## config.mk

```make
export PLATFORM = ihp-sg13g2
export DESIGN_NAME = accel_stream_wrapper
export DESIGN_NICKNAME = d
export VERILOG_FILES = /design/src/rtl/wrapper_pkg.sv /design/src/rtl/power_unit.sv /design/src/rtl/accel_stream_wrapper.sv
export SDC_FILE = /design/constraint.sdc
export NUM_CORES = 1
export LEC_CHECK = 0
export BUFFER_PORTS_ARGS = -buffer_cell sg13g2_buf_2
export CORE_MARGIN = 22
export CORE_UTILIZATION = 55
export DETAILED_ROUTE_END_ITERATION = 6
export PLACE_DENSITY = 0.73
export SKIP_CTS_REPAIR_TIMING = 1
export SLEW_MARGIN = 10
export SYNTH_ARGS = -nofsm -noshare
export SYNTH_HDL_FRONTEND = slang
export SYNTH_SLANG_ARGS = --single-unit
```

## constraint.sdc

```tcl
create_clock -name clk -period 4.4 [get_ports clk]
set_clock_uncertainty 0.1 [all_clocks]
set_input_delay 0.66 -clock clk [delete_from_list [all_inputs] [get_ports clk]]
set_output_delay 0.66 -clock clk [all_outputs]
set_load 0.01 [all_outputs]
```

## src/rtl/wrapper_pkg.sv

```systemverilog
// Shared types and default sizes for the multi-channel accelerator stream wrapper.
// Optional saturation is selected with the WRAPPER_SAT_EN macro (see power_unit).
package wrapper_pkg;

  typedef enum logic [2:0] {
    IDLE  = 3'd0,
    LOAD  = 3'd1,
    MUL   = 3'd2,
    WRITE = 3'd3,
    DONE  = 3'd4
  } state_t;

  localparam int CH_DEF     = 4;
  localparam int DATA_W_DEF = 16;
  localparam int UI_W_DEF   = 2;
  localparam int RES_W_DEF  = 21;

endpackage

```

## src/rtl/power_unit.sv

```systemverilog
// Iterated-multiply power engine: acc = x^(p+1) via one multiply per step.
// WRAPPER_SAT_EN defined: sticky overflow clamps acc to all-ones; otherwise modular truncation.
module power_unit
  import wrapper_pkg::*;
#(
  parameter int DATA_W = DATA_W_DEF,
  parameter int UI_W   = UI_W_DEF,
  parameter int RES_W  = RES_W_DEF
) (
  input  logic              clk,
  input  logic              rst,
  input  logic              load,
  input  logic              step,
  input  logic [DATA_W-1:0] x,
  input  logic [UI_W-1:0]   p,
  output logic [RES_W-1:0]  acc,
  output logic              zero
);

  logic [RES_W-1:0] acc_q, acc_d;
  logic [UI_W-1:0]  cnt_q, cnt_d;

`ifdef WRAPPER_SAT_EN
  localparam int PW = RES_W + DATA_W;
  logic [PW-1:0] prod;
  logic          ovf_q, ovf_d;

  always_comb begin
    prod  = PW'(acc_q) * PW'(x);
    acc_d = acc_q;
    cnt_d = cnt_q;
    ovf_d = ovf_q;
    if (load) begin
      acc_d = RES_W'(x);
      cnt_d = p;
      ovf_d = 1'b0;
    end else if (step) begin
      // Once any product bit spills past RES_W the channel stays pinned at full scale.
      ovf_d = ovf_q | (|prod[PW-1:RES_W]);
      acc_d = ovf_d ? '1 : prod[RES_W-1:0];
      cnt_d = cnt_q - 1'b1;
    end
  end

  always_ff @(posedge clk or negedge rst) begin
    if (!rst) ovf_q <= 1'b0;
    else      ovf_q <= ovf_d;
  end
`else
  logic [RES_W-1:0] prod;

  always_comb begin
    prod  = acc_q * RES_W'(x);
    acc_d = acc_q;
    cnt_d = cnt_q;
    if (load) begin
      acc_d = RES_W'(x);
      cnt_d = p;
    end else if (step) begin
      acc_d = prod;
      cnt_d = cnt_q - 1'b1;
    end
  end
`endif

  always_ff @(posedge clk or negedge rst) begin
    if (!rst) begin
      acc_q <= '0;
      cnt_q <= '0;
    end else begin
      acc_q <= acc_d;
      cnt_q <= cnt_d;
    end
  end

  assign acc = acc_q;
  // High when the step taken this cycle is the last one (count goes to zero).
  assign zero = (cnt_q == UI_W'(1));

endmodule

```

## src/rtl/accel_stream_wrapper.sv

```systemverilog
// Multi-channel power accelerator: captures CH words on w_start, writes x_c^(ui_c+1) per channel.
// Write port: wr_req/wr_data/wr_ch hold stable until wr_ack is seen high at a clock edge while wr_req=1.
// WRAPPER_SAT_EN selects saturating results inside power_unit.
module accel_stream_wrapper
  import wrapper_pkg::*;
#(
  parameter int CH     = CH_DEF,
  parameter int DATA_W = DATA_W_DEF,
  parameter int UI_W   = UI_W_DEF,
  parameter int RES_W  = RES_W_DEF,
  parameter int CH_W   = (CH > 1) ? $clog2(CH) : 1
) (
  input  logic                 clk,
  input  logic                 rst,
  input  logic                 w_start,
  input  logic [CH*DATA_W-1:0] vi_bus,
  input  logic [CH*UI_W-1:0]   ui_bus,
  input  logic                 wr_ack,
  output logic                 wr_req,
  output logic [RES_W-1:0]     wr_data,
  output logic [CH_W-1:0]      wr_ch,
  output logic                 busy,
  output logic                 w_done,
  output state_t               dbg_state
);

  state_t               state_q, state_d;
  logic [CH_W-1:0]      c_q, c_d;
  logic [CH*DATA_W-1:0] x_q, x_d;
  logic [CH*UI_W-1:0]   ui_q, ui_d;
  logic                 wr_req_q, wr_req_d;
  logic                 busy_q, busy_d;
  logic                 w_done_q, w_done_d;

  logic                 load, step, zero;
  logic [DATA_W-1:0]    x_c;
  logic [UI_W-1:0]      ui_c;
  logic [RES_W-1:0]     acc;

  assign x_c  = x_q[c_q*DATA_W +: DATA_W];
  assign ui_c = ui_q[c_q*UI_W +: UI_W];

  power_unit #(.DATA_W(DATA_W), .UI_W(UI_W), .RES_W(RES_W)) u_power (
    .clk  (clk),
    .rst  (rst),
    .load (load),
    .step (step),
    .x    (x_c),
    .p    (ui_c),
    .acc  (acc),
    .zero (zero)
  );

  always_comb begin
    state_d = state_q;
    c_d     = c_q;
    x_d     = x_q;
    ui_d    = ui_q;
    load    = 1'b0;
    step    = 1'b0;
    case (state_q)
      IDLE: if (w_start) begin
        x_d     = vi_bus;
        ui_d    = ui_bus;
        c_d     = '0;
        state_d = LOAD;
      end
      LOAD: begin
        load    = 1'b1;
        state_d = (ui_c != '0) ? MUL : WRITE;
      end
      MUL: begin
        step = 1'b1;
        if (zero) state_d = WRITE;
      end
      WRITE: if (wr_ack) begin
        if (c_q == CH_W'(CH - 1)) begin
          state_d = DONE;
        end else begin
          c_d     = c_q + 1'b1;
          state_d = LOAD;
        end
      end
      DONE:    state_d = IDLE;
      default: state_d = IDLE;
    endcase
    // Outputs are registered from the next state so they line up with it.
    wr_req_d = (state_d == WRITE);
    busy_d   = (state_d != IDLE);
    w_done_d = (state_d == DONE);
  end

  always_ff @(posedge clk or negedge rst) begin
    if (!rst) begin
      state_q  <= IDLE;
      c_q      <= '0;
      x_q      <= '0;
      ui_q     <= '0;
      wr_req_q <= 1'b0;
      busy_q   <= 1'b0;
      w_done_q <= 1'b0;
    end else begin
      state_q  <= state_d;
      c_q      <= c_d;
      x_q      <= x_d;
      ui_q     <= ui_d;
      wr_req_q <= wr_req_d;
      busy_q   <= busy_d;
      w_done_q <= w_done_d;
    end
  end

  assign wr_req    = wr_req_q;
  assign wr_data   = acc;
  assign wr_ch     = c_q;
  assign busy      = busy_q;
  assign w_done    = w_done_q;
  assign dbg_state = state_q;

endmodule
```

## ihp-sg13g2_excerpts/config.mk

```make
# Some lines of ihp-sg13g2/config.mk
# A value set with ?= is a default, which the design's own settings replace.
export DONT_USE_CELLS += \
sg13g2_lgcp_1 \
sg13g2_sighold \
sg13g2_slgcp_1 \
sg13g2_dfrbp_2
export IO_PLACER_V ?= Metal2
export IO_PLACER_H ?= Metal3
export CORE_MARGIN ?= 17.5
export PLACE_DENSITY ?= 0.65
export MIN_ROUTING_LAYER    ?= Metal2
export MAX_ROUTING_LAYER    ?= Metal5
```

## ihp-sg13g2_excerpts/tech.lef

```lef
# Some lines of ihp-sg13g2/lef/sg13g2_tech.lef
LAYER Metal2
  TYPE ROUTING ;
  DIRECTION VERTICAL ;
  PITCH 0.48 ;
  WIDTH 0.20 ;
END Metal2
LAYER Metal3
  TYPE ROUTING ;
  DIRECTION HORIZONTAL ;
  PITCH 0.42 ;
  WIDTH 0.20 ;
END Metal3
LAYER Metal4
  TYPE ROUTING ;
  DIRECTION VERTICAL ;
  PITCH 0.48 ;
  WIDTH 0.20 ;
END Metal4
LAYER Metal5
  TYPE ROUTING ;
  DIRECTION HORIZONTAL ;
  PITCH 0.42 ;
  WIDTH 0.20 ;
END Metal5
# Some lines of ihp-sg13g2/lef/sg13g2_stdcell.lef
SITE CoreSite
  CLASS CORE ;
  SIZE 0.48 BY 3.78 ;
END CoreSite
```

## ihp-sg13g2_excerpts/setRC.tcl

```tcl
# Some lines of ihp-sg13g2/setRC.tcl
# kohm/um and pF/um, for estimates until the routed wires are extracted.
set_layer_rc -layer Metal2 -resistance 2.53519E-03 -capacitance 1.69121E-04
set_layer_rc -layer Metal3 -resistance 1.54329E-03 -capacitance 1.82832E-04
set_layer_rc -layer Metal4 -resistance 6.31424E-04 -capacitance 1.66454E-04
set_layer_rc -layer Metal5 -resistance 6.84051E-04 -capacitance 8.57431E-05
set_wire_rc -signal -resistance 2.07259E-03 -capacitance 1.73072E-04
set_wire_rc -clock -resistance 2.48603E-03 -capacitance 1.44812E-04
```

## ihp-sg13g2_excerpts/cells.lib

```liberty
/* Excerpt of the cell library that the flow read, with its values unchanged. Cells: for some kinds
   of gate, the type with the most instances after synthesis (run 1). Some cells of the worst setup
   path after layout (run 1) are included. Some of that path's arcs have their delay table, with
   only the index points near the path's slews and loads. Where several tables fit an arc's edges,
   the slowest sets its delay; tables that set no delay on this path are left out. The other tables
   are samples, cut to their first index points. Everything else is left out. */
/* ihp-sg13g2/lib/sg13g2_stdcell_typ_1p20V_25C.lib */
library (sg13g2_stdcell_typ_1p20V_25C) {
  delay_model : table_lookup;
  capacitive_load_unit (1,pf);
  leakage_power_unit : "1pW";
  time_unit : "1ns";
  voltage_unit : "1V";
  input_threshold_pct_fall : 50;
  input_threshold_pct_rise : 50;
  nom_temperature : 25;
  nom_voltage : 1.2;
  output_threshold_pct_fall : 50;
  output_threshold_pct_rise : 50;
  slew_lower_threshold_pct_fall : 20;
  slew_lower_threshold_pct_rise : 20;
  slew_upper_threshold_pct_fall : 80;
  slew_upper_threshold_pct_rise : 80;
  operating_conditions (sg13g2_stdcell_typ_1p20V_25C) {
    process : 1;
    temperature : 25;
    voltage : 1.2;
  }
  power_lut_template (POWER_7x7ds1) {
    variable_1 : input_transition_time;
    variable_2 : total_output_net_capacitance;
  }
  lu_table_template (TIMING_DELAY_7x7ds1) {
    variable_1 : input_net_transition;
    variable_2 : total_output_net_capacitance;
  }
  cell (sg13g2_a221oi_1) {
    area : 14.5152;
    pin (Y) {
      direction : "output";
      function : "!((A1*A2)+(B1*B2)+C1)";
      max_capacitance : 0.3;
      timing () {
        related_pin : "B1";
        timing_sense : negative_unate;
        timing_type : combinational;
        when : "(A1 * !A2 * B2 * !C1)";
        cell_fall (TIMING_DELAY_7x7ds1) {
          index_1 ("0.0186, 0.0966");
          index_2 ("0.001, 0.0234");
          values ( \
            "0.0456987, 0.140543", \
            "0.0772352, 0.182867" \
          );
        }
      }
    }
    pin (A1) {
      direction : "input";
      capacitance : 0.00296655;
      rise_capacitance : 0.00294125;
      fall_capacitance : 0.00299185;
    }
    pin (A2) {
      direction : "input";
      capacitance : 0.00300247;
      rise_capacitance : 0.00305076;
      fall_capacitance : 0.00295419;
    }
    pin (B1) {
      direction : "input";
      capacitance : 0.00292453;
      rise_capacitance : 0.00291621;
      fall_capacitance : 0.00293285;
    }
    pin (B2) {
      direction : "input";
      capacitance : 0.00302059;
      rise_capacitance : 0.00308525;
      fall_capacitance : 0.00295594;
    }
    pin (C1) {
      direction : "input";
      capacitance : 0.0028559;
      rise_capacitance : 0.00293337;
      fall_capacitance : 0.00277843;
    }
  }
  cell (sg13g2_buf_8) {
    area : 23.5872;
    pin (X) {
      direction : "output";
      function : "A";
      max_capacitance : 2.4;
      timing () {
        related_pin : "A";
        timing_sense : positive_unate;
        timing_type : combinational;
        cell_rise (TIMING_DELAY_7x7ds1) {
          index_1 ("0.0966, 0.174");
          index_2 ("0.001, 0.1872");
          values ( \
            "0.0936785, 0.167695", \
            "0.118276, 0.194256" \
          );
        }
      }
    }
    pin (A) {
      direction : "input";
      capacitance : 0.00856578;
      rise_capacitance : 0.00870885;
      fall_capacitance : 0.00842272;
    }
  }
  cell (sg13g2_dfrbpq_2) {
    area : 50.8032;
    pin (Q) {
      direction : "output";
      function : "IQ";
      max_capacitance : 0.6;
      timing () {
        related_pin : "CLK";
        timing_sense : non_unate;
        timing_type : rising_edge;
        cell_rise (TIMING_DELAY_7x7ds1) {
          index_1 ("0.0186, 0.0966, 0.174");
          index_2 ("0.078, 0.1296");
          values ( \
            "0.282804, 0.354412", \
            "0.320311, 0.392013", \
            "0.345941, 0.417511" \
          );
        }
      }
    }
    pin (CLK) {
      direction : "input";
      capacitance : 0.00277906;
      rise_capacitance : 0.00297907;
      fall_capacitance : 0.00254571;
    }
    pin (D) {
      direction : "input";
      capacitance : 0.00142328;
      rise_capacitance : 0.00141333;
      fall_capacitance : 0.00143324;
    }
    pin (RESET_B) {
      direction : "input";
      capacitance : 0.00513072;
      rise_capacitance : 0.00514108;
      fall_capacitance : 0.00512209;
    }
    ff (IQ,IQN) {
      clear : "RESET_B'";
      clocked_on : "CLK";
      next_state : "D";
    }
  }
  cell (sg13g2_nand2_1) {
    area : 7.2576;
    cell_leakage_power : 81.2456;
    pin (Y) {
      direction : "output";
      function : "!(A*B)";
      max_capacitance : 0.3;
    }
    pin (A) {
      direction : "input";
      capacitance : 0.00288593;
      rise_capacitance : 0.00292764;
      fall_capacitance : 0.00284422;
    }
    pin (B) {
      direction : "input";
      capacitance : 0.00297812;
      rise_capacitance : 0.00309603;
      fall_capacitance : 0.0028602;
    }
  }
  cell (sg13g2_nand3_1) {
    area : 9.072;
    pin (Y) {
      direction : "output";
      function : "!(A*B*C)";
      max_capacitance : 0.3;
      timing () {
        related_pin : "C";
        timing_sense : negative_unate;
        timing_type : combinational;
        cell_fall (TIMING_DELAY_7x7ds1) {
          index_1 ("0.0186, 0.0966");
          index_2 ("0.001, 0.0234");
          values ( \
            "0.0571511, 0.192513", \
            "0.0828929, 0.223763" \
          );
        }
      }
    }
    pin (A) {
      direction : "input";
      capacitance : 0.00287977;
      rise_capacitance : 0.00291574;
      fall_capacitance : 0.0028438;
    }
    pin (B) {
      direction : "input";
      capacitance : 0.00300949;
      rise_capacitance : 0.00311491;
      fall_capacitance : 0.00290407;
    }
    pin (C) {
      direction : "input";
      capacitance : 0.00297917;
      rise_capacitance : 0.00310025;
      fall_capacitance : 0.00285809;
    }
  }
  cell (sg13g2_nor2_1) {
    area : 7.2576;
    cell_leakage_power : 82.9235;
    pin (Y) {
      direction : "output";
      function : "!(A+B)";
      max_capacitance : 0.3;
      timing () {
        related_pin : "B";
        timing_sense : negative_unate;
        timing_type : combinational;
        cell_fall (TIMING_DELAY_7x7ds1) {
          index_1 ("0.0186, 0.0966, 0.174");
          index_2 ("0.001, 0.0234");
          values ( \
            "0.0219387, 0.0737406", \
            "0.0431965, 0.119781", \
            "0.0545436, 0.154157" \
          );
        }
      }
    }
    pin (A) {
      direction : "input";
      capacitance : 0.00304068;
      rise_capacitance : 0.00301218;
      fall_capacitance : 0.00306918;
    }
    pin (B) {
      direction : "input";
      capacitance : 0.00291906;
      rise_capacitance : 0.00299277;
      fall_capacitance : 0.00284534;
    }
  }
  cell (sg13g2_o21ai_1) {
    area : 9.072;
    cell_leakage_power : 126.64;
    pin (Y) {
      direction : "output";
      function : "!((A1+A2)*B1)";
      max_capacitance : 0.3;
    }
    pin (A1) {
      direction : "input";
      capacitance : 0.00337155;
      rise_capacitance : 0.00346418;
      fall_capacitance : 0.00327892;
    }
    pin (A2) {
      direction : "input";
      capacitance : 0.0033406;
      rise_capacitance : 0.00352754;
      fall_capacitance : 0.00315366;
    }
    pin (B1) {
      direction : "input";
      capacitance : 0.00320963;
      rise_capacitance : 0.00329962;
      fall_capacitance : 0.00311964;
    }
  }
  cell (sg13g2_xnor2_1) {
    area : 14.5152;
    cell_leakage_power : 194.767;
    pin (Y) {
      direction : "output";
      function : "!(A^B)";
      max_capacitance : 0.3;
      internal_power () {
        related_pin : "B";
        rise_power (POWER_7x7ds1) {
          index_1 ("0.0186, 0.0966, 0.174");
          index_2 ("0.001, 0.0234");
          values ( \
            "0.00795466, 0.0079216", \
            "0.00761747, 0.00777512", \
            "0.00762305, 0.00778906" \
          );
        }
      }
    }
    pin (A) {
      direction : "input";
      capacitance : 0.00562179;
      rise_capacitance : 0.00565498;
      fall_capacitance : 0.0055886;
    }
    pin (B) {
      direction : "input";
      capacitance : 0.00508831;
      rise_capacitance : 0.00510961;
      fall_capacitance : 0.00506701;
    }
  }
  cell (sg13g2_xor2_1) {
    area : 14.5152;
    pin (X) {
      direction : "output";
      function : "(A^B)";
      max_capacitance : 0.3;
      timing () {
        related_pin : "B";
        timing_sense : non_unate;
        timing_type : combinational;
        cell_fall (TIMING_DELAY_7x7ds1) {
          index_1 ("0.0186, 0.0966, 0.174, 0.3294");
          index_2 ("0.001, 0.0234");
          values ( \
            "0.0390439, 0.134151", \
            "0.0684126, 0.17613", \
            "0.0867431, 0.213214", \
            "0.112062, 0.271723" \
          );
        }
      }
    }
    pin (A) {
      direction : "input";
      capacitance : 0.00574527;
      rise_capacitance : 0.00581365;
      fall_capacitance : 0.00567688;
    }
    pin (B) {
      direction : "input";
      capacitance : 0.00513561;
      rise_capacitance : 0.00521677;
      fall_capacitance : 0.00505445;
    }
  }
}
```

### Yosys cells after proc, flatten, opt, wreduce, memory -nomap -nowiden

Cells that the tools add are included.

| operators by class | value |
|---|---|
| $add $sub $neg | 2 |
| multiply operators | 1 |
| div/mod/pow operators | 0 |
| magnitude comparators | 0 |
| eq/ne operators | 10 |
| shifts and indexed selects | 2 |
| muxes and demuxes | 16 |
| bitwise gates (word level) | 0 |
| reduce and logical (&&, ||, !) cells | 7 |

Operators with widths:

| kind | number |
|---|---|
| 64-bit by 7-bit indexed part select with 16-bit output | 1 |
| 21-bit two-way mux | 2 |
| 21-bit by 16-bit multiplier with 21-bit output | 1 |
| 3-bit two-way mux | 4 |
| 3-bit case mux with 4 select lines | 1 |
| 2-bit two-way mux | 5 |
| 3-bit by 2-bit == test with 1-bit output, second input constant | 3 |
| 8-bit by 4-bit indexed part select with 2-bit output | 1 |
| 2-bit inequality test, second input constant | 3 |
| 2-bit nonzero test | 3 |
| 2-bit case mux with 2 select lines | 1 |
| 4-bit AND reduction | 1 |
| 3-bit by 1-bit == test with 1-bit output, second input constant | 1 |
| 3-bit == test, second input constant | 1 |
| 3-bit logical NOT | 1 |
| 1-bit two-way mux | 3 |
| 3-bit nonzero test | 1 |
| 2-bit by 1-bit adder with 2-bit output, second input constant | 1 |
| 2-bit by 1-bit == test with 1-bit output, second input constant | 1 |
| 2-bit == test, second input constant | 1 |
| 2-bit AND reduction | 1 |
| 2-bit by 1-bit subtractor with 2-bit output, second input constant | 1 |

| storage, ports and cells | value |
|---|---|
| register bits after elaboration | 103 |
| latch bits | 0 |
| bits in writable memories | 0 |
| ROM bits | 0 |
| output and inout port bits | 29 |
| word-level logic and storage cells | 47 |
| memories kept | 0 |

### Depth between registers and ports, before layout

Gate-level depths: netlist (run 1).

| depth | value |
|---|---|
| word-level depth | 5 |
| gate-level depth with buffers | 32 |
| gate-level depth less buffers | 21 |

### Modules after synthesis

Synthesis (run 1) repeated with hierarchy kept, for this count alone.

| unflattened totals | value |
|---|---|
| cells, all modules | 1,879 |
| area total of the unflattened synthesis | 24,652.9 um2 |

Modules (own cells, without submodules):

| module | instances | cells an instance | area each (um2) | seq. area each (um2) |
|---|---|---|---|---|
| power_unit | 1 | 1,663 | 18,075.7 | 1,126.7 |
| accel_stream_wrapper | 1 | 216 | 6,577.2 | 3,870.1 |

### Worst setup path after synthesis (run 1)

No wires, ideal clock.

| timing path | value |
|---|---|
| kind | reg2reg |
| from | register c_q[0] (netlist: wr_ch[0]) |
| to | register u_power.acc_q[20] (netlist: u_power.acc[20]) |
| library setup time | 0.126 ns |
| arrival | 3.460 ns |
| setup slack | 0.713 ns |
| stages on the path, launching flop included | 31 |
| buffers on the path | 9 |
| period minus slack after synthesis | 3.687 ns |
| cell sequence | dfrbpq_1 buf_16 buf_16 mux4_1 buf_8 buf_8 a22oi_1 o21ai_1 xnor2_1 xnor2_1 nor2b_1 a21o_1 and4_1 buf_1 o21ai_1 buf_2 and3_1 or4_1 o21ai_1 nand3_1 buf_2 and2_1 buf_8 a221oi_1 buf_4 nand4_1 a22oi_1 o21ai_1 a21oi_2 xnor2_1 o21ai_1 |

| on the way | value |
|---|---|
| cells in the longest elaborated chain, start to end | 4 |

RTL lines:

| item | RTL line | text |
|---|---|---|
| from (decl) | accel_stream_wrapper.sv:28 | `logic [CH_W-1:0] c_q, c_d;` |
| from (signal assigned) | accel_stream_wrapper.sv:96 | `c_q <= '0;` |
| from (signal assigned) | accel_stream_wrapper.sv:104 | `c_q <= c_d;` |
| 64-bit by 7-bit indexed part select with 16-bit output | accel_stream_wrapper.sv:40 | `assign x_c = x_q[c_q*DATA_W +: DATA_W];` |
| 21-bit by 16-bit multiplier with 21-bit output | power_unit.sv:53 | `prod = acc_q * RES_W'(x);` |
| 21-bit two-way mux | power_unit.sv:59 | `end else if (step) begin` |
| 21-bit two-way mux | power_unit.sv:56 | `if (load) begin` |
| to (signal assigned) | power_unit.sv:68 | `acc_q <= '0;` |
| to (signal assigned) | power_unit.sv:71 | `acc_q <= acc_d;` |
| to (decl) | power_unit.sv:20 | `logic [RES_W-1:0] acc_q, acc_d;` |

Every way passes these cells. The select of a mux whose other input is x is not followed.
A chain may end at the register's enable or synchronous reset.

### Final worst setup path (run 1)

| timing path | value |
|---|---|
| from | register c_q[0] (netlist: wr_ch[0]) |
| to | register u_power.acc_q[17] (netlist: u_power.acc[17]) |

The elaborated chain is that of the path after synthesis.

### Use of the excerpt's cells after synthesis (run 1)

Instances and area:

| cell type | number | total area (um2) |
|---|---|---|
| nand2_1 | 308 | 2,235.3 |
| xnor2_1 | 270 | 3,919.1 |
| o21ai_1 | 159 | 1,442.4 |
| nor2_1 | 114 | 827.4 |
| xor2_1 | 73 | 1,059.6 |
| nand3_1 | 40 | 362.9 |
| a221oi_1 | 27 | 391.9 |
| buf_8 | 15 | 353.8 |
| types not in the excerpt (31) | 866 | 13,801.8 |
| total | 1,872 | 24,394.2 |

### Slew, load and delay along the final worst setup path (run 1)

Loads are pin plus wire capacitance. Wire resistance can move a delay away from a plain table lookup.

| start of the path | value |
|---|---|
| kind | reg2reg |
| clock arrival at the launching flip-flop | 0.2982 ns |

Arcs:

| cell type | arc | transitions | input wire delay (ns) | input transition (ns) | load capacitance (pF) | arc delay (ns) |
|---|---|---|---|---|---|---|
| dfrbpq_2 | CLK -> Q | rise -> rise | 0.0000 | 0.0287 | 0.0782 | 0.2869 |
| buf_8 | A -> X | rise -> rise | 0.0020 | 0.1645 | 0.0499 | 0.1350 |
| buf_1 | A -> X | rise -> rise | 0.0003 | 0.0425 | 0.0191 | 0.1130 |
| mux2_1 | S -> X | rise -> fall | 0.0002 | 0.0853 | 0.0122 | 0.2002 |
| a22oi_1 | A1 -> Y | fall -> rise | 0.0002 | 0.0609 | 0.0195 | 0.1798 |
| xor2_1 | B -> X | rise -> rise | 0.0005 | 0.1960 | 0.0126 | 0.1995 |
| xor2_1 | B -> X | rise -> fall | 0.0001 | 0.1405 | 0.0157 | 0.1562 |
| o21ai_1 | A2 -> Y | fall -> rise | 0.0002 | 0.1233 | 0.0050 | 0.1254 |
| buf_2 | A -> X | rise -> rise | 0.0000 | 0.0978 | 0.0301 | 0.1387 |
| buf_1 | A -> X | rise -> rise | 0.0009 | 0.0720 | 0.0089 | 0.0956 |
| nor2_1 | B -> Y | rise -> fall | 0.0001 | 0.0460 | 0.0033 | 0.0357 |
| a21oi_1 | B1 -> Y | fall -> rise | 0.0000 | 0.0530 | 0.0088 | 0.1040 |
| [... 5 more ...] | - | - | - | - | - | - |
| a21o_1 | B1 -> X | rise -> rise | 0.0003 | 0.2392 | 0.0114 | 0.1540 |
| nand3_1 | C -> Y | rise -> fall | 0.0002 | 0.0645 | 0.0052 | 0.0983 |
| nand4_1 | C -> Y | fall -> rise | 0.0000 | 0.0910 | 0.0044 | 0.0741 |
| buf_2 | A -> X | rise -> rise | 0.0000 | 0.0525 | 0.0168 | 0.0965 |
| buf_1 | A -> X | rise -> rise | 0.0004 | 0.0453 | 0.0166 | 0.1069 |
| a221oi_1 | B1 -> Y | rise -> fall | 0.0002 | 0.0758 | 0.0086 | 0.1038 |
| nor3_1 | B -> Y | fall -> rise | 0.0001 | 0.0993 | 0.0115 | 0.1920 |
| o21ai_1 | A2 -> Y | rise -> fall | 0.0001 | 0.1809 | 0.0040 | 0.0925 |
| a221oi_1 | B1 -> Y | fall -> rise | 0.0000 | 0.0527 | 0.0042 | 0.1364 |
| o21ai_1 | A2 -> Y | rise -> fall | 0.0000 | 0.1286 | 0.0064 | 0.0948 |
| xnor2_1 | B -> Y | fall -> fall | 0.0001 | 0.0627 | 0.0038 | 0.1016 |
| o21ai_1 | A2 -> Y | fall -> rise | 0.0000 | 0.0574 | 0.0018 | 0.0788 |

| at the end point | value |
|---|---|
| arrival | 4.3035 ns |
| required time | 4.4895 ns |
| setup slack | 0.1860 ns |

==> results of run 1 <==
## cell usage after synthesis, types with 21 or more instances
| cell type | number | share of area, % |
|---|---|---|
| a21o_1 | 45 | 2.3 |
| a21oi_1 | 95 | 3.5 |
| a221oi_1 | 27 | 1.6 |
| a22oi_1 | 58 | 2.6 |
| and2_1 | 50 | 1.9 |
| buf_1 | 104 | 3.1 |
| buf_2 | 39 | 1.5 |
| dfrbpq_1 | 102 | 20 |
| inv_1 | 30 | 0.67 |
| mux2_1 | 90 | 6.7 |
| nand2_1 | 308 | 9.2 |
| nand2b_1 | 32 | 1.2 |
| nand3_1 | 40 | 1.5 |
| nand4_1 | 21 | 0.94 |
| nor2_1 | 114 | 3.4 |
| nor2b_1 | 33 | 1.2 |
| nor3_1 | 25 | 0.93 |
| o21ai_1 | 159 | 5.9 |
| or2_1 | 33 | 1.2 |
| xnor2_1 | 270 | 16 |
| xor2_1 | 73 | 4.3 |
## flip-flops by register name, indices dropped and copies added (netlist names)
name,count
u_power.cnt_q,2
ui_q,8
x_q,64
u_power.acc,21
busy,1
wr_req,1
dbg_state,3
wr_ch,2
## worst reg2reg max path, delay by kind of cell (launching register included)
kind                   cells  stage delay (ns)
AND/OR/NAND/NOR            6             0.58
flip-flops                 1             0.29
multiplexers               1             0.20
buffers and inverters      7             0.87
AO/OA/AOI/OAI             11             1.61
XOR/XNOR                   3             0.46
## final timing paths
check,to,slack [ns],depth (start not counted)
hold reg to reg,ui_q[5]$_DFFE_PN0P_,0.22,1
min in group asynchronous,ui_q[5]$_DFFE_PN0P_,0.47,1
setup / recovery,u_power.acc[17]$_DFFE_PN0P_,0.19,28
hold / removal,ui_q[5]$_DFFE_PN0P_,0.22,1
setup reg to reg,u_power.acc[17]$_DFFE_PN0P_,0.19,28
max in group asynchronous,x_q[38]$_DFFE_PN0P_,2.58,6
## layout make-up
cell class              instances  area share (%)
multi-input cells            1562            67.6
flip-flops and latches        102            19.4
repair buffers                292            9.33
clock buffers                  17            2.90
inverters                      30           0.632
clock inverters                10           0.211
## cells by family (layout without fill, tap and decap cells)
logic type | after synthesis | after routing | synth area share [%]
simple gates | 714 | 714 | 24.5
flops | 102 | 102 | 20.5
buf+inv | 208 | 349 | 8.23
xor+xnor | 343 | 343 | 20.4
mux | 110 | 110 | 9.74
compound gates | 395 | 395 | 16.6
## per-layer routing
metal	up-vias	GRT usage [%]
Metal5	-	0
Metal4	6	0.760
Metal3	522	15.9
Metal2	5947	26.3
Metal1	6655	-
## cell usage in the layout, fill, tap and decap left out, types with 5 or more instances in the layout
master / netlist / layout
nand2_1: 308 / 308
xnor2_1: 270 / 270
buf_1: 104 / 165
o21ai_1: 159 / 159
buf_2: 39 / 121
nor2_1: 114 / 113
dfrbpq_1: 102 / 100
a21oi_1: 95 / 93
mux2_1: 90 / 90
xor2_1: 73 / 73
a22oi_1: 58 / 58
and2_1: 50 / 50
a21o_1: 45 / 45
nand3_1: 40 / 40
inv_1: 30 / 40
nor2b_1: 33 / 33
or2_1: 33 / 33
nand2b_1: 32 / 32
a221oi_1: 27 / 27
nor3_1: 25 / 23
nand4_1: 21 / 21
mux4_1: 19 / 19
buf_16: 3 / 16
a21oi_2: 11 / 13
or3_1: 12 / 12
and3_1: 11 / 11
and4_1: 7 / 7
nand3b_1: 6 / 6
or4_1: 6 / 6
nor3_2: 3 / 5
## through the flow
stage | worst slack (ns) | util, %
after floorplan | 0.713 | -
final | 0.186 | 59.1
after global placement | -0.112 | 56.3
after global routing | -0.0376 | 59.1
after CTS | -0.294 | 58.2
after detailed placement | -0.244 | 56.3
==> impl_metrics.json, run 1 <==
{
  "outcome": "finished with violations",
  "violations": "fanout limit",
  "grt_pass1_wl_mm": 81.0,
  "critPathSlowestCell": "a221oi_1",
  "min-delay-start": "ui_q[5]$_DFFE_PN0P_",
  "worstPathRequired_ns": 4.49,
  "tritoncts": "done",
  "antenna_found_initial": 0,
  "row_count": 55,
  "regArea_um2": 5000,
  "finalHoldViolCount": 0,
  "grt_usage_pct": 10.4,
  "cts-buffers-inserted": 17,
  "arrival_ns": 4.30,
  "portBuffers": 104,
  "final_nets": 2081,
  "nWellTaps": 0,
  "gp_congestion": 0.543,
  "routedWlPerCell_um": 25.9,
  "initial_core_util_pct": 55.8,
  "stdcell_count": 2013,
  "fill_cells": 2466,
  "synthFlopType": "dfrbpq_1",
  "hpwl_mm": 42.4,
  "ys_seq_area_share_pct": 20.5,
  "yosysUniqueCellTypes": 39,
  "clockRootBuffer": "buf_8",
  "slew_headroom_pct": 82.6,
  "rr_startpoint": "wr_ch[0]$_DFFE_PN0P_",
  "overflow": 0,
  "max-cap-violations": 0,
  "cpMostUsedCell": "o21ai_1",
  "dieWidth_um": 255,
  "clkSinkCount": 102,
  "tns_ns": 0,
  "slowest_delay_ns": 0.32,
  "dieArea_um2": 64800,
  "ys_ff_latch": 102,
  "crit_path_start_kind": "flip-flop",
  "finalInstanceArea_um2": 25800,
  "placed_cell_area_um2": 24600,
  "synth_area_um2": 24400,
  "first_pass_iters": 5,
  "whs_ns": 0.216,
  "ant_nets": 0,
  "dp.cells": 1946,
  "clk_pin_slew_worst_paths_ns": 0.03,
  "drive_above_1_share_pct": 8.79,
  "clockBufferDepth": 2,
  "ioPinCount": 105,
  "startpoint": "wr_ch[0]$_DFFE_PN0P_",
  "cts_max_level": 4,
  "grt_pass1_vias": 12600,
  "totalWireLength_mm": 52.1,
  "path_buf_inv": 7,
  "path_delay_family": "compound AO/OA/AOI/OAI gates",
  "syn-num-nets": 1948,
  "metal3_length_mm": 22.2,
  "crit_type": "reg2reg",
  "fin_crit_sh_pct": 95.8,
  "synthToLayoutAreaGrowth_pct": 5.83,
  "min_path_type": "reg2reg",
  "setup_violations": 0,
  "worstSkewPairLatency_ns": 0.31,
  "wl_metal4_mm": 3.65,
  "drv_fanout": 1,
  "drt_iter0_markers": 890,
  "fmax_ghz": 0.237,
  "drc": 0,
  "netlist_instances": 1872,
  "synth_area_per_cell_um2": 13.0,
  "die_h_um": 255,
  "diodes": 0,
  "grt_max_degree": 17,
  "core-area_um2": 43700,
  "path_max_fanout": 8,
  "vias": 13100,
  "multi_input_area_um2": 17400,
  "period_needed_ns": 4.21,
  "timing.final.max_slew_violations": 0,
  "wl_metal2_mm": 26.2,
  "vias_per_cell": 6.52,
  "worst_slew_pin_slew_ns": 0.435,
  "end_kind": "flip-flop",
  "highest_layer": "Metal5",
  "yosys_warnings": 1
}
Power of run 1 is not shown: default switching activity piles up to over one toggle a cycle in this logic, so the estimate is an artifact.
==> run 2, diff against run 1 <==
Settings changed: PLACE_DENSITY 0.73 to 0.69.
==> run 2 against run 1 <==
Against the previous run:
- the run still ends with fanout limit unresolved
- core utilization rose by 0.28 points
- final cell count rose by 0.60%
- via count fell by 0.21%
- flip-flop and latch count did not move
- routed wire length rose by 2.4%
- clock-buffer cell count did not move
- register-to-register slack improved by 0.02 ns
- first-iteration DRC count fell by 21%
- die area did not move
- largest cell class unchanged
==> impl_metrics.json, run 2 (synthesis gave the netlist of run 1 again) <==
{
  "grt_max_degree": 17,
  "antenna_found_initial": 0,
  "final_nets": 2093,
  "startpoint": "wr_ch[0]$_DFFE_PN0P_",
  "portBuffers": 104,
  "crit_path_start_kind": "flip-flop",
  "fill_cells": 2468,
  "fin_crit_sh_pct": 95.2,
  "dieArea_um2": 64800,
  "hold_path_end": "x_q[15]$_DFFE_PN0P_",
  "vias_per_cell": 6.47,
  "synthToLayoutAreaGrowth_pct": 6.33,
  "nWellTaps": 0,
  "dieWidth_um": 255,
  "path_delay_family": "simple AND/OR/NAND/NOR gates",
  "min_path_cells": 1,
  "grt_pass1_vias": 12400,
  "timing.final.max_slew_violations": 0,
  "grtUsagemetal2_pct": 25.8,
  "overflow": 0,
  "totalWireLength_mm": 53.3,
  "critPathSlowestCell": "dfrbpq_2",
  "drv_fanout": 1,
  "die_h_um": 255,
  "hpwl_mm": 43.1,
  "core-area_um2": 43700,
  "clockRootBuffer": "buf_8",
  "use_metal3_pct": 16.7,
  "dp.cells": 1943,
  "drc": 0,
  "stdcell_count": 2025,
  "path_max_fanout": 8,
  "drt_iter0_markers": 703,
  "grt_usage_pct": 10.5,
  "reg2regPathDepth": 27,
  "arrival_ns": 4.28,
  "clkSinkCount": 102,
  "tritoncts": "done",
  "finalInstanceArea_um2": 25900,
  "row_count": 55,
  "gp_congestion": 0.538,
  "routedWlPerCell_um": 26.3,
  "ant_nets": 0,
  "top_usage_layer": "Metal2",
  "clockBufferDepth": 2,
  "initial_core_util_pct": 55.8,
  "violations": "fanout limit",
  "placed_cell_area_um2": 24600,
  "crit_type": "reg2reg",
  "diodes": 0,
  "slowest_delay_ns": 0.26,
  "slew_headroom_pct": 82.5,
  "worstPathRequired_ns": 4.48,
  "grt_pass1_wl_mm": 81.4,
  "utilization_pct": 59.3,
  "rrSetupSlack_ns": 0.21,
  "layout_common_cells": "nand2_1, xnor2_1, buf_1",
  "ioPinCount": 105,
  "largest_reg_flops": 64,
  "top_register": "x_q",
  "worstSkewPairLatency_ns": 0.31,
  "outcome": "finished with violations",
  "path_buf_inv": 6,
  "layout_commonest_cell": "nand2_1",
  "clk_pin_slew_worst_paths_ns": 0.03,
  "reg2reg_to": "u_power.acc[17]$_DFFE_PN0P_",
  "finalHoldViolCount": 0,
  "max-cap-violations": 0,
  "cts-buffers-inserted": 17,
  "use_metal4_pct": 0.686,
  "rr_startpoint": "wr_ch[0]$_DFFE_PN0P_",
  "end_kind": "flip-flop",
  "worst_slew_pin_slew_ns": 0.440,
  "period_needed_ns": 4.19,
  "min_path_type": "reg2reg",
  "first_pass_iters": 5,
  "setup_violations": 0,
  "fmax_ghz": 0.239,
  "drive_above_1_share_pct": 9.28,
  "cts_max_level": 4,
  "min-delay-start": "x_q[15]$_DFFE_PN0P_",
  "vias": 13100
}
-- run 2: changes by cell type in the layout (fill, tap and decap cells not counted), sizes merged --
| cell | delta |
|---|---|
| buf | +12 |
-- run 2: through the flow --
step	setup TNS, ns	worst slack, ns	hold slack (ns)
4_1_cts	-0.980	-0.291	0.220
3_5_place_dp	-0.866	-0.266	0.211
6_report	0	0.209	0.216
5_1_grt	-0.0769	-0.0426	0.224
2_1_floorplan	0	0.713	0.197
3_3_place_gp	-0.398	-0.150	0.208
-- run 2: area by class of cell --
type                    count  area, µm²  share of cell area [%]
multi-input cells        1562      17400                    67.2
repair buffers            304       2530                    9.75
flip-flops and latches    102       5000                    19.3
clock buffers              17        749                    2.89
inverters                  30        163                   0.630
clock inverters            10       54.4                   0.210
-- run 2: per-layer routing --
layer	vias to the layer above	part of all wire, %	routed length, µm
Metal1	6695	-	-
Metal2	5960	51	27200
Metal3	448	43	23100
Metal4	0	5.6	3000
Metal5	-	0	0
-- run 2: worst max path at each step --
stage | to | slack [ns] | depth (start not counted)
CTS | u_power.acc[20]$_DFFE_PN0P_ | -0.29 | 25
global route | u_power.acc[17]$_DFFE_PN0P_ | -0.04 | 27
floorplan | u_power.acc[20]$_DFFE_PN0P_ | 0.71 | 30
finish | u_power.acc[17]$_DFFE_PN0P_ | 0.21 | 27
global placement | u_power.acc[20]$_DFFE_PN0P_ | -0.15 | 24
detailed placement | u_power.acc[20]$_DFFE_PN0P_ | -0.27 | 24
Power of run 2 is left out for the same reason.
==> run 3, diff against run 2 <==
Settings changed: CORE_MARGIN 22 to 20, CORE_UTILIZATION 55 to 50, PLACE_DENSITY 0.69 to 0.64.
==> run 3 against run 2 <==
Against the previous run:
- core utilization fell by 3.9 points
- design area increased by 1.4%
- highest routed layer is now Metal5
- global-route usage down 0.64 points
- die area up 5.0%
- critical path depth stayed put
- the flow still finishes with violations (fanout limit)
==> impl_metrics.json, run 3 (synthesis gave the netlist of run 1 again) <==
{
  "drv_fanout": 1,
  "vias_per_cell": 6.42,
  "ant_nets": 0,
  "rr_startpoint": "wr_ch[0]$_DFFE_PN0P_",
  "clk_pin_slew_worst_paths_ns": 0.03,
  "cts_max_level": 4,
  "worstSkewPairLatency_ns": 0.31,
  "first_pass_iters": 4,
  "drc": 0,
  "drive_above_1_share_pct": 9.65,
  "reg2reg_to": "u_power.acc[20]$_DFFE_PN0P_",
  "arrival_ns": 4.29,
  "reg2regPathDepth": 27,
  "multi_input_area_um2": 17500,
  "path_delay_family": "compound AO/OA/AOI/OAI gates",
  "regArea_um2": 5000,
  "layout_common_cells": "nand2_1, xnor2_1, buf_1",
  "min_path_cells": 1,
  "dieArea_um2": 68100,
  "final_nets": 2130,
  "metal3_length_mm": 23.5,
  "wl_metal2_mm": 27.6,
  "setup_violations": 0,
  "synthToLayoutAreaGrowth_pct": 7.84,
  "slew_headroom_pct": 84.7,
  "clkSinkCount": 102,
  "hold_path_end": "x_q[11]$_DFFE_PN0P_",
  "worst_slew_pin_slew_ns": 0.383,
  "max-cap-violations": 0,
  "critPathSlowestCell": "mux4_1",
  "hpwl_mm": 42.6,
  "wl_metal4_mm": 2.58,
  "core-area_um2": 47500,
  "period_needed_ns": 4.23,
  "overflow": 0,
  "antenna_found_initial": 0,
  "path_buf_inv": 6,
  "finalHoldViolCount": 0,
  "pre_cts_ws_ns": -0.215,
  "worstPathRequired_ns": 4.46,
  "gp_congestion": 0.533,
  "violations": "fanout limit",
  "cts-buffers-inserted": 17,
  "grt_pass1_wl_mm": 81.1,
  "crit_type": "reg2reg",
  "outcome": "finished with violations",
  "fmax_ghz": 0.236,
  "largest_reg_flops": 64,
  "end_kind": "flip-flop",
  "nWellTaps": 0,
  "grt_pass1_vias": 12300,
  "routedWlPerCell_um": 26.0,
  "path_max_fanout": 8,
  "dp.cells": 1935,
  "die_h_um": 261,
  "vias": 13200,
  "diodes": 0,
  "dieWidth_um": 261,
  "fin_crit_sh_pct": 96.2,
  "min_path_type": "reg2reg",
  "rsz0062_at_grt": "true",
  "rrSetupSlack_ns": 0.17,
  "grt_usage_pct": 9.90,
  "drt_iter0_markers": 683,
  "timing.final.max_slew_violations": 0,
  "clockRootBuffer": "buf_8",
  "tritoncts": "done",
  "layout_commonest_cell": "nand2_1",
  "fill_cells": 2747,
  "setup_ws_ns": 0.169,
  "portBuffers": 104,
  "row_count": 57,
  "min-delay-start": "x_q[11]$_DFFE_PN0P_",
  "totalWireLength_mm": 53.7,
  "clockBufferDepth": 2,
  "stdcell_count": 2062,
  "initial_core_util_pct": 51.4,
  "crit_path_start_kind": "flip-flop",
  "slowest_delay_ns": 0.30,
  "grt_max_degree": 17,
  "ioPinCount": 105,
  "top_register": "x_q"
}
-- run 3: cell count changes in the layout (fill, tap and decap cells not counted), moves of 2 or more --
cell	change
buf_2	+3
buf_8	+4
buf_1	+28
a21oi_1	-3
buf_4	+2
a21oi_2	+3
-- run 3: layout make-up --
| cell class | count | area share (%) |
|---|---|---|
| clock inverters | 10 | 0.207 |
| multi-input cells | 1562 | 66.4 |
| clock buffers | 17 | 2.85 |
| repair buffers | 341 | 11.0 |
| inverters | 30 | 0.621 |
| flip-flops and latches | 102 | 19.0 |
-- run 3: how the worst max path moves through the flow --
stage	slack, ns	endpoint	start	cells after the start
after floorplan	0.71	u_power.acc[20]$_DFFE_PN0P_	wr_ch[0]$_DFFE_PN0P_	30
after global placement	-0.17	u_power.acc[20]$_DFFE_PN0P_	wr_ch[0]$_DFFE_PN0P_	23
after detailed placement	-0.21	u_power.acc[20]$_DFFE_PN0P_	wr_ch[0]$_DFFE_PN0P_	23
after CTS	-0.25	u_power.acc[20]$_DFFE_PN0P_	wr_ch[0]$_DFFE_PN0P_	23
after global routing	-0.09	u_power.acc[20]$_DFFE_PN0P_	wr_ch[1]$_DFFE_PN0P_	25
final	0.17	u_power.acc[20]$_DFFE_PN0P_	wr_ch[0]$_DFFE_PN0P_	27
-- run 3: per-stage QoR --
| stage | setup TNS, ns | instance area, µm² | hold WS [ns] | utilization [%] |
|---|---|---|---|---|
| after floorplan | 0 | 24400 | 0.197 | - |
| after global placement | -0.418 | 24500 | 0.209 | 51.6 |
| final | 0 | 26300 | 0.215 | 55.4 |
| after global routing | -0.195 | 26300 | 0.229 | 55.4 |
| after CTS | -0.751 | 25300 | 0.219 | 53.3 |
| after detailed placement | -0.592 | 24500 | 0.211 | 51.6 |
-- run 3: routing by layer --
| layer | vias to the layer above | share of wire [%] | GRT usage, % |
|---|---|---|---|
| Metal1 | 6763 | - | - |
| Metal2 | 6059 | 51 | 24.5 |
| Metal3 | 418 | 44 | 15.9 |
| Metal4 | 4 | 4.8 | 0.0758 |
| Metal5 | - | 0.052 | 0 |
-- run 3: worst reg2reg max path, stage by stage, from the launching register on --
cell and delay (ns):
dfrbpq_2 0.25, buf_2 0.14, mux4_1 0.30, buf_2 0.13
and2_1 0.11, or3_1 0.15, a22oi_1 0.17, o21ai_1 0.21
buf_1 0.11, a221oi_1 0.15, or3_1 0.19, nor3_1 0.08
mux2_1 0.15, nor3_1 0.12, xnor2_1 0.12, buf_2 0.13
a21oi_1 0.09, nor4_2 0.29, buf_4 0.21, and2_1 0.09
a221oi_1 0.11, buf_1 0.10, nand3_1 0.04, a22oi_1 0.10
o21ai_1 0.17, a21oi_2 0.09, xnor2_1 0.10, o21ai_1 0.10
Power of run 3 is left out for the same reason.
